`src/rtl/voxel_scene_streamer.sv`:
```
// Serialises packed occupancy words from the host FIFO into one-bit voxel writes
// for raytracer_top, in ascending {z,y,x} address order.
module voxel_scene_streamer #(
  parameter int ADDR_BITS = 15,
  parameter int WORD_W    = 32,
  parameter int SETTLE    = 10
) (
  input  logic                 clk,
  input  logic                 rst,
  input  logic                 start,
  input  logic                 abort,
  output logic                 busy,
  output logic                 done,
  input  logic                 word_valid,
  output logic                 word_ready,
  input  logic [WORD_W-1:0]    word_data,
  output logic                 load_mode,
  output logic                 load_valid,
  input  logic                 load_ready,
  output logic [ADDR_BITS-1:0] load_addr,
  output logic                 load_data,
  output logic [ADDR_BITS:0]   voxels_sent
);

  localparam int BIT_W = (WORD_W > 1) ? $clog2(WORD_W) : 1;
  localparam int SET_W = (SETTLE > 0) ? $clog2(SETTLE + 1) : 1;
  localparam logic [ADDR_BITS:0]   LAST_ADDR = {1'b0, {ADDR_BITS{1'b1}}};
  localparam logic [BIT_W-1:0]     LAST_BIT  = BIT_W'(WORD_W - 1);
  localparam logic [SET_W-1:0]     LAST_SET  = SET_W'(SETTLE - 1);

  typedef enum logic [2:0] {
    S_IDLE,
    S_FETCH,
    S_SEND,
    S_SETTLE,
    S_DONE
  } state_t;

  state_t              state_reg;
  logic [ADDR_BITS:0]  addr_reg;
  logic [WORD_W-1:0]   shift_reg;
  logic [WORD_W-1:0]   shift_next;
  logic [BIT_W-1:0]    bitcnt_reg;
  logic [SET_W-1:0]    settle_reg;

  assign shift_next = shift_reg >> 1;

  always_ff @(posedge clk) begin
    if (rst) begin
      state_reg   <= S_IDLE;
      addr_reg    <= '0;
      shift_reg   <= '0;
      bitcnt_reg  <= '0;
      settle_reg  <= '0;
      busy        <= 1'b0;
      done        <= 1'b0;
      word_ready  <= 1'b0;
      load_mode   <= 1'b0;
      load_valid  <= 1'b0;
      load_addr   <= '0;
      load_data   <= 1'b0;
      voxels_sent <= '0;
    end else begin
      done <= 1'b0;
      if (abort && busy) begin
        // A write handshaking in the abort cycle still happened downstream, so count it.
        if (load_valid && load_ready)
          voxels_sent <= voxels_sent + 1'b1;
        state_reg  <= S_IDLE;
        busy       <= 1'b0;
        word_ready <= 1'b0;
        load_mode  <= 1'b0;
        load_valid <= 1'b0;
      end else begin
        case (state_reg)
          S_IDLE: begin
            if (start && !abort) begin
              addr_reg    <= '0;
              voxels_sent <= '0;
              busy        <= 1'b1;
              load_mode   <= 1'b1;
              word_ready  <= 1'b1;
              state_reg   <= S_FETCH;
            end
          end
          S_FETCH: begin
            if (word_valid && word_ready) begin
              shift_reg  <= word_data;
              bitcnt_reg <= '0;
              word_ready <= 1'b0;
              load_valid <= 1'b1;
              load_addr  <= addr_reg[ADDR_BITS-1:0];
              load_data  <= word_data[0];
              state_reg  <= S_SEND;
            end
          end
          S_SEND: begin
            if (load_valid && load_ready) begin
              addr_reg    <= addr_reg + 1'b1;
              shift_reg   <= shift_next;
              bitcnt_reg  <= bitcnt_reg + 1'b1;
              voxels_sent <= voxels_sent + 1'b1;
              // Terminal test uses the accepted address, before the increment.
              if (addr_reg == LAST_ADDR) begin
                load_valid <= 1'b0;
                settle_reg <= '0;
                state_reg  <= S_SETTLE;
              end else if (bitcnt_reg == LAST_BIT) begin
                load_valid <= 1'b0;
                word_ready <= 1'b1;
                state_reg  <= S_FETCH;
              end else begin
                load_addr <= addr_reg[ADDR_BITS-1:0] + 1'b1;
                load_data <= shift_next[0];
              end
            end
          end
          S_SETTLE: begin
            if (settle_reg == LAST_SET) begin
              load_mode <= 1'b0;
              busy      <= 1'b0;
              done      <= 1'b1;
              state_reg <= S_DONE;
            end else begin
              settle_reg <= settle_reg + 1'b1;
            end
          end
          S_DONE: begin
            state_reg <= S_IDLE;
          end
          default: begin
            state_reg <= S_IDLE;
          end
        endcase
      end
    end
  end

endmodule

```
`config.mk`:
```
export PLATFORM = ihp-sg13g2
export DESIGN_NAME = voxel_scene_streamer
export DESIGN_NICKNAME = d
export VERILOG_FILES = /design/src/rtl/voxel_scene_streamer.sv
export SDC_FILE = /design/constraint.sdc
export NUM_CORES = 1
export LEC_CHECK = 0
export ABC_CLOCK_PERIOD_IN_PS = 1400
export BUFFER_PORTS_ARGS = -buffer_cell sg13g2_buf_1
export CAP_MARGIN = 5
export CORE_MARGIN = 20
export CORE_UTILIZATION = 45
export DETAILED_ROUTE_END_ITERATION = 6
export PLACE_DENSITY_LB_ADDON = 0.05
export SYNTH_ARGS = -nofsm -noshare
export SYNTH_HDL_FRONTEND = slang
export SYNTH_SLANG_ARGS = --single-unit
```
`constraint.sdc`:
```
create_clock -name clk -period 1.4 [get_ports clk]
set_input_delay 0.28 -clock clk [delete_from_list [all_inputs] [get_ports clk]]
set_output_delay 0.28 -clock clk [all_outputs]
set_load 0.01 [all_outputs]
```
==> results of run 1 <==
[per-stage QoR]
| step | cell area, um^2 | util | TNS (ns) | total power [uW] | std cells |
|---|---|---|---|---|---|
| 2_1_floorplan | 10300 | - | 0 | 3900 | 706 |
| 5_1_grt | 12000 | 0.573 | -0.272 | 6680 | 844 |
| 4_1_cts | 12000 | 0.571 | 0 | 6530 | 839 |
| 6_report | 12000 | 0.573 | 0 | 6470 | 844 |
| 3_5_place_dp | 11200 | 0.535 | -1.65 | 3990 | 821 |
| 3_3_place_gp | 11200 | 0.535 | -0.684 | 3980 | 821 |
[Yosys cell counts (4+ instances only)]
cell | n | share of area
sg13g2_nand4_1 | 9 | 0.010
sg13g2_xnor2_1 | 20 | 0.030
sg13g2_inv_1 | 17 | 0.0096
sg13g2_a22oi_1 | 4 | 0.0045
sg13g2_a21oi_1 | 44 | 0.041
sg13g2_nand2_1 | 32 | 0.024
sg13g2_mux2_1 | 32 | 0.060
sg13g2_o21ai_1 | 28 | 0.026
sg13g2_and4_1 | 4 | 0.0060
sg13g2_a21o_1 | 8 | 0.011
sg13g2_nor2_1 | 134 | 0.10
sg13g2_nand3b_1 | 9 | 0.012
sg13g2_nand3_1 | 17 | 0.016
sg13g2_and2_1 | 6 | 0.0056
sg13g2_buf_2 | 10 | 0.0094
sg13g2_nor3_1 | 65 | 0.061
sg13g2_and3_1 | 7 | 0.0092
sg13g2_buf_1 | 36 | 0.027
sg13g2_or3_1 | 4 | 0.0053
sg13g2_dfrbpq_1 | 95 | 0.48
sg13g2_xor2_1 | 8 | 0.012
[metal layers]
layer | track usage | part of all wire | vias up
Metal5 | 0 | 0 | -
Metal4 | 0 | 0.024 | 0
Metal3 | 0.119 | 0.45 | 79
Metal2 | 0.182 | 0.52 | 2093
Metal1 | - | - | 2522
[logic make-up after synthesis]
| family | after synthesis | synth area share |
|---|---|---|
| mux | 32 | 0.0602 |
| flops | 95 | 0.483 |
| other cells | 1 | 0.000753 |
| buf+inv | 69 | 0.0612 |
| xor+xnor | 28 | 0.0422 |
| simple gates | 300 | 0.265 |
| compound gates | 87 | 0.0873 |
[critical path: stages, from the launching register on]
cell and delay (ns):
sg13g2_dfrbpq_1 0.22, sg13g2_buf_1 0.16, sg13g2_nand2_1 0.13, sg13g2_buf_1 0.15, sg13g2_buf_4 0.12, sg13g2_buf_2 0.14
sg13g2_mux2_1 0.16, sg13g2_nor2_1 0.03, sg13g2_nor3_1 0.08
[power groups by stage]
stage | clock network (uW) | registers, uW | logic (uW)
after floorplan | 0 | 3750 | 143
after global placement | 0 | 3750 | 230
after detailed placement | 0 | 3750 | 232
after CTS | 2580 | 3720 | 234
after global routing | 2700 | 3720 | 267
final | 2520 | 3720 | 237
[area by class of cell]
type	count	area share
inverters	17	0.00770
clock inverters	1	0.000453
clock buffers	17	0.0623
flip-flops and latches	95	0.387
repair buffers	172	0.119
tie cells	95	0.0574
multi-input cells	447	0.366
[how the worst max path moves through the flow]
| stage | startpoint | to | depth (start not counted) |
|---|---|---|---|
| detailed placement | load_ready | shift_reg[7] | 9 |
| CTS | state_reg[1] | shift_reg[7] | 8 |
| global route | state_reg[1] | voxels_sent[15] | 7 |
| global placement | load_ready | shift_reg[26] | 9 |
| finish | state_reg[1] | shift_reg[28] | 8 |
| floorplan | addr_reg[2] | addr_reg[15] | 7 |
[timing repair]
action | CTS | global route
endpoints found under the setup margin | 0 | 45
setup buffers | 0 | 5
resized for setup | 0 | 6
[placed cells by master, fill, tap and decap left out, types with 20 or more instances in the layout]
cell / count
sg13g2_mux2_1: 32
sg13g2_nand2_1: 32
sg13g2_nor2_1: 134
sg13g2_dfrbpq_1: 95
sg13g2_buf_1: 144
sg13g2_xnor2_1: 20
sg13g2_a21oi_1: 44
sg13g2_nor3_1: 63
sg13g2_o21ai_1: 28
sg13g2_tiehi: 95
==> qor.json, run 1 <==
{
  "min_path": {
    "whs_path_depth": 3,
    "hold_path_end": "shift_reg[31]",
    "min-delay-path-class": "in2reg",
    "timing.hold.worst.start": "word_data[31]"
  },
  "status": {
    "run_status": "finished, violations left",
    "failed_checks": "max-fanout violations"
  },
  "route": {
    "drtPass1Iterations": 5,
    "drt-vias-per-instance": 5.56,
    "vias": 4694,
    "drc_errors": 0,
    "initialDrtViolationCount": 219,
    "detailroute.wirelength.metal4_um": 431,
    "drt_wl_total_um": 18300,
    "wire_length_on_metal3_um": 8290,
    "routedWlPerCell_um": 21.6,
    "number_of_routed_nets_with_antenna_violations": 0,
    "metal2_length_um": 9550
  },
  "timing": {
    "fmax_ghz": 0.749,
    "final_critical_path_setup_slack_ns": 0.0646,
    "final-setup-viol-count": 0,
    "period_needed_ns": 1.34,
    "fin_crit_sh": 0.954,
    "final_max_slew_viols": 0,
    "fanout_violations": 1,
    "grt_setup_unrepaired": "true",
    "tightest_slew_ns": 0.347,
    "clock_skew_ns": 0.00685,
    "timing.final.hold_violations": 0,
    "fin_hold_ws_ns": 0.168,
    "max_slew_margin": 0.862
  },
  "setup_path": {
    "timing.reg2reg.worst_path_depth": 8,
    "worst-r2r-setup-slack_ns": 0.06,
    "arrival_ns": 1.50,
    "crit_required_ns": 1.57,
    "crit_type": "reg2reg",
    "critical_path_sink_type": "flop",
    "timing.rr.end": "shift_reg[28]",
    "worst-path-max-fanout": 8,
    "reg2reg_from": "state_reg[1]",
    "startpoint_type": "flop"
  },
  "pwr": {
    "sequentialPowerShare": 0.574,
    "vdd_ir_drop_max_uv": 12600,
    "power.density_mw_per_mm2": 539,
    "leakage_uw": 0.607,
    "internal_power_uw": 5520,
    "power.switching_fraction": 0.148,
    "power.share.clock": 0.389,
    "switching_power_uw": 957,
    "power.share.combinational": 0.037
  },
  "finish": {
    "largest_register_ffs": 31,
    "insertedDiodeCount": 0,
    "area.sequential_mm2": 0.00465,
    "drive_gt1_frac": 0.0592,
    "final_nets": 883,
    "synthToLayoutAreaGrowth_pct": 24.7,
    "multiInputGateArea_mm2": 0.00440,
    "final.fill_count": 1206
  },
  "synth": {
    "synthDistinctLibCells": 34,
    "synth_cells": 612,
    "ys_seq_elements": 95,
    "synth_area_mm2": 0.00964,
    "synth-seq-area-share": 0.483,
    "synth.avg_cell_area_um2": 15.7,
    "synthFlopType": "sg13g2_dfrbpq_1",
    "yosys_warnings": 1
  },
  "cts": {
    "worst_setup_hold_path_clk_slew_ns": 0.03,
    "numCtsBuffers": 17,
    "htree_num_levels": 4,
    "clockRootBuffer": "sg13g2_buf_8",
    "clk_path_buf_depth": 2,
    "clock_sinks": 95,
    "clock_latency_ns": 0.30,
    "cts_tree": "built",
    "holdBufCountCts": 0
  },
  "grt": {
    "number_of_global_route_vias_before_repair": 4747,
    "antenna_found_initial": 0,
    "grt_remaining_overflow": 0,
    "grt.total_usage": 0.0736,
    "maximum_number_of_pins_on_one_net_before_global_route_repair": 17,
    "wire_length_of_the_first_global_routing_pass_um": 29400
  },
  "placed_design": {
    "io_buffer_count": 74,
    "gp_routability_congestion": 0.496,
    "dpl_wire_length_um": 14300,
    "post-place-ws_ns": -0.100
  },
  "floorplan": {
    "std_cell_rows": 38,
    "floorplan.initialDensity": 0.460,
    "well_tap_count": 0,
    "core_area_mm2": 0.0210,
    "die_width_um": 186,
    "ios": 75,
    "chipHeight_um": 186,
    "dieArea_mm2": 0.0347
  },
  "run": {
    "cap_violations": 0
  }
}
Power figures use the tool's default switching activity.
==> run 2, diff against run 1 <==
Settings changed: ABC_AREA set to 1.
==> qor.json, run 2 <==
{
  "status": {
    "run_status": "finished, violations left",
    "failed_checks": "max-fanout violations, negative setup slack"
  },
  "cts": {
    "clockRootBuffer": "sg13g2_buf_8",
    "numCtsBuffers": {"value": 17, "change": "unchanged"},
    "clock_sinks": {"value": 95, "change": "unchanged"},
    "htree_num_levels": {"value": 4, "change": "unchanged"},
    "clock_latency": {"value": 0.30, "unit": "ns", "change": "about the same"},
    "clk_path_buf_depth": {"value": 2, "change": "unchanged"},
    "cts_tree": "built",
    "worst_setup_hold_path_clk_slew": {"value": 0.03, "unit": "ns", "change": "about the same"}
  },
  "route": {
    "drt-vias-per-instance": {"value": 5.12, "change": "-7.9%"},
    "vias": {"value": 4692, "change": "-0.043%"},
    "drt_wl_total": {"value": 17600, "unit": "um", "change": "-3.9%"},
    "routedWlPerCell": {"value": 19.2, "unit": "um", "change": "-11%"},
    "drc_errors": {"value": 0, "change": "unchanged"},
    "number_of_routed_nets_with_antenna_violations": {"value": 0, "change": "unchanged"},
    "drtPass1Iterations": {"value": 4, "change": "-1"},
    "initialDrtViolationCount": {"value": 196, "change": "-11%"}
  },
  "setup_path": {
    "path_cells": "nand2_2 -> nor3_2 -> nand4_1 -> nor3_2 -> nand4_1 -> buf_2 -> nor2_2 -> nand2_2 -> nor2_2 -> nand2_2 -> a21oi_2 -> buf_1 -> nor2_1 -> nor2_1",
    "startpoint_type": "flop",
    "critical_path_sink_type": "flop",
    "crit_type": "reg2reg",
    "timing.reg2reg.worst_path_depth": {"value": 14, "change": "+6"},
    "crit_required": {"value": 1.58, "unit": "ns", "change": "about the same"},
    "cp_common_cell": "sg13g2_nand2_2",
    "arrival": {"value": 1.78, "unit": "ns", "change": "+0.28 ns"},
    "worst-r2r-setup-slack": {"value": -0.20, "unit": "ns", "change": "-0.26 ns"},
    "max_stage_delay": {"value": 0.19, "unit": "ns", "change": "-0.03 ns"},
    "timing.rr.end": "state_reg[1]",
    "cp_top_family": "simple AND/OR/NAND/NOR gates",
    "worst-path-max-fanout": {"value": 3, "change": "-5"},
    "reg2reg_from": "addr_reg[1]",
    "crit_slowest_cell": "sg13g2_dfrbpq_2",
    "worst-path-buf-inv": {"value": 2, "change": "-2"}
  },
  "synth": {
    "synth_area": {"value": 0.00922, "unit": "mm^2", "change": "-4.4%"},
    "yosys_warnings": {"value": 1, "change": "unchanged"},
    "post-synth-top-area-cell": "sg13g2_dfrbpq_1",
    "synth.most_common_cell": "sg13g2_a21oi_1",
    "synth_cells": {"value": 613, "change": "+0.16%"},
    "synth-seq-area-share": {"value": 0.505, "change": "+0.0221"},
    "commonest_cells_in_the_synthesized_netlist": "sg13g2_a21oi_1 (97), sg13g2_dfrbpq_1 (95), sg13g2_o21ai_1 (68)",
    "synthFlopType": "sg13g2_dfrbpq_1",
    "synthDistinctLibCells": {"value": 30, "change": "-12%"},
    "largest_cells_by_area_after_synthesis": "sg13g2_dfrbpq_1 (51%), sg13g2_a21oi_1 (9.5%), sg13g2_o21ai_1 (6.7%), sg13g2_nand2_1 (4.8%), sg13g2_nor2_1 (3.8%)",
    "synthDominantCellAreaShare": {"value": 0.505, "change": "+0.0221"},
    "ys_seq_elements": {"value": 95, "change": "unchanged"},
    "synth.avg_cell_area": {"value": 15.0, "unit": "um^2", "change": "-4.5%"}
  },
  "finish": {
    "final_nets": {"value": 942, "change": "+6.7%"},
    "synthToLayoutAreaGrowth_pct": 35.4,
    "most-common-layout-cells": "sg13g2_buf_1 (185), sg13g2_tiehi (95), sg13g2_a21oi_1 (91)",
    "largest_register_ffs": {"value": 31, "change": "unchanged"},
    "insertedDiodeCount": {"value": 0, "change": "unchanged"},
    "fin_area": {"value": 0.0125, "unit": "mm^2", "change": "+3.8%"},
    "finish.utilization": {"value": 0.626, "change": "+0.0522"},
    "layout_commonest_cell": "sg13g2_buf_1",
    "drive_gt1_frac": {"value": 0.180, "change": "+0.121"}
  },
  "timing": {
    "fin_crit_sh": {"value": 1.14, "change": "+0.187"},
    "tightest_slew": {"value": 0.264, "unit": "ns", "change": "-0.0833 ns"},
    "clock_skew": {"value": 0.00618, "unit": "ns", "change": "-0.000668 ns"},
    "fanout_violations": {"value": 1, "change": "unchanged"},
    "final_critical_path_setup_slack": {"value": -0.197, "unit": "ns", "change": "-0.262 ns"},
    "period_needed": {"value": 1.60, "unit": "ns", "change": "+0.262 ns"},
    "fmax": {"value": 0.626, "unit": "GHz", "change": "-16%"},
    "timing.final.hold_violations": {"value": 0, "change": "unchanged"},
    "final-setup-viol-count": {"value": 27, "change": "+27"},
    "final_max_slew_viols": {"value": 0, "change": "unchanged"},
    "max_slew_margin": {"value": 0.895, "change": "+0.0332"},
    "grt_setup_unrepaired": "true"
  },
  "grt": {
    "antenna_found_initial": {"value": 0, "change": "unchanged"},
    "wire_length_of_the_first_global_routing_pass": {"value": 28600, "unit": "um", "change": "-3.0%"},
    "grt.total_usage": {"value": 0.0723, "change": "-0.00121"},
    "maximum_number_of_pins_on_one_net_before_global_route_repair": {"value": 17, "change": "unchanged"},
    "grt_remaining_overflow": {"value": 0, "change": "unchanged"},
    "number_of_global_route_vias_before_repair": {"value": 4882, "change": "+2.8%"}
  },
  "floorplan": {
    "well_tap_count": {"value": 0, "change": "unchanged"},
    "std_cell_rows": {"value": 37, "change": "-2.6%"},
    "chipHeight": {"value": 183, "unit": "um", "change": "-1.7%"},
    "die_width": {"value": 183, "unit": "um", "change": "-1.7%"},
    "floorplan.initialDensity": {"value": 0.462, "change": "+0.00236"},
    "core_area": {"value": 0.0199, "unit": "mm^2", "change": "-4.9%"},
    "ios": {"value": 75, "change": "unchanged"},
    "dieArea": {"value": 0.0335, "unit": "mm^2", "change": "-3.5%"}
  },
  "pwr": {
    "vdd_ir_drop_max": {"value": 20600, "unit": "uV", "change": "+63%"},
    "report.power.total": {"value": 12300, "unit": "uW", "change": "+89%"},
    "leakage": {"value": 0.528, "unit": "uW", "change": "-13%"},
    "power.density": {"value": 983, "unit": "mW/mm^2", "change": "+82%"}
  },
  "run": {
    "cap_violations": {"value": 0, "change": "unchanged"}
  },
  "placed_design": {
    "dpl_wire_length": {"value": 13900, "unit": "um", "change": "-2.7%"},
    "gp_routability_congestion": {"value": 0.507, "change": "+2.3%"},
    "io_buffer_count": {"value": 74, "change": "unchanged"},
    "placedInstanceArea": {"value": 0.0112, "unit": "mm^2", "change": "about the same"}
  },
  "min_path": {
    "whs_path_depth": {"value": 2, "change": "-1"},
    "min-delay-path-class": "in2reg",
    "timing.hold.worst.start": "rst",
    "hold_path_end": "voxels_sent[14]"
  }
}
==> run 2: changes by cell type after synthesis, moves of 9 or more <==
cell	before	now
sg13g2_xnor2_1	20	1
sg13g2_nand2_1	32	61
sg13g2_nor2_1	134	48
sg13g2_nor2_2	0	19
sg13g2_a21oi_1	44	97
sg13g2_inv_1	17	60
sg13g2_nor3_1	65	26
sg13g2_buf_1	36	27
sg13g2_mux2_1	32	0
sg13g2_nor2b_1	3	36
sg13g2_nor3_2	0	11
sg13g2_o21ai_1	28	68
==> run 2: logic make-up (layout without fill, tap and decap cells) <==
logic type                after synthesis  after routing  share of synthesized area
xor gates and xnor gates                1              1                    0.00158
DFF                                    95             95                      0.505
AOI/OAI and AO/OA                     175            175                      0.177
other                                   1             95                   0.000788
and+or+nand+nor                       247            247                      0.241
buffers and inverters                  94            303                     0.0746
==> run 2: metrics by stage <==
stage	hold slack [ns]	setup slack [ns]	instances	TNS [ns]
floorplan	0.265	-0.231	707	-4.33
global placement	0.274	-0.136	874	-2.97
detailed placement	0.282	-0.187	874	-5.07
CTS	0.149	-0.185	909	-4.09
global route	0.153	-0.341	916	-8.32
finish	0.167	-0.197	916	-3.94
==> run 2: area by class of cell <==
cell class | instances | area [um^2]
clock inverter | 1 | 5.44
multi-input combinational | 423 | 4060
timing repair buffer | 211 | 1830
inverter | 61 | 385
tie | 95 | 689
sequential | 95 | 4670
fill | 1103 | 7460
clock buffer | 30 | 844
==> run 2: worst max-delay path by stage <==
stage	startpoint	endpoint	slack, ns	cells after the start
finish	addr_reg[1]	state_reg[1]	-0.20	14
global route	addr_reg[1]	state_reg[0]	-0.34	13
CTS	addr_reg[1]	settle_reg[0]	-0.19	12
detailed placement	addr_reg[1]	state_reg[0]	-0.19	13
global placement	addr_reg[1]	load_addr[4]	-0.14	11
floorplan	addr_reg[1]	load_addr[0]	-0.23	13
==> run 2: metal layers <==
metal   global-route usage  vias up  routed length, um
Metal1                   -     2624                  -
Metal2               0.183     2000               9800
Metal3               0.114       68               7450
Metal4                   0        0                297
Metal5                   0        -                  0
==> run 2: what timing repair did <==
| item | CTS | global route |
|---|---|---|
| hold buffers | 0 | 0 |
| pin swaps | 1 | 10 |
| cloned | 0 | 0 |
| setup buffers | 4 | 8 |
| endpoints found under the setup margin | 45 | 78 |
| gates resized for setup | 22 | 52 |
==> run 2: report_power, final <==
group,switching [uW],internal (uW)
clock network,847,1820
logic,2440,1940
registers,321,4890
total,3610,8650
==> run 2: worst register-to-register path, stage by stage (launching register included) <==
cell and delay, ns:
sg13g2_dfrbpq_2 0.19, sg13g2_nand2_2 0.06, sg13g2_nor3_2 0.08, sg13g2_nand4_1 0.16
sg13g2_nor3_2 0.12, sg13g2_nand4_1 0.17, sg13g2_buf_2 0.13, sg13g2_nor2_2 0.08
sg13g2_nand2_2 0.07, sg13g2_nor2_2 0.09, sg13g2_nand2_2 0.08, sg13g2_a21oi_2 0.10
sg13g2_buf_1 0.10, sg13g2_nor2_1 0.03, sg13g2_nor2_1 0.04
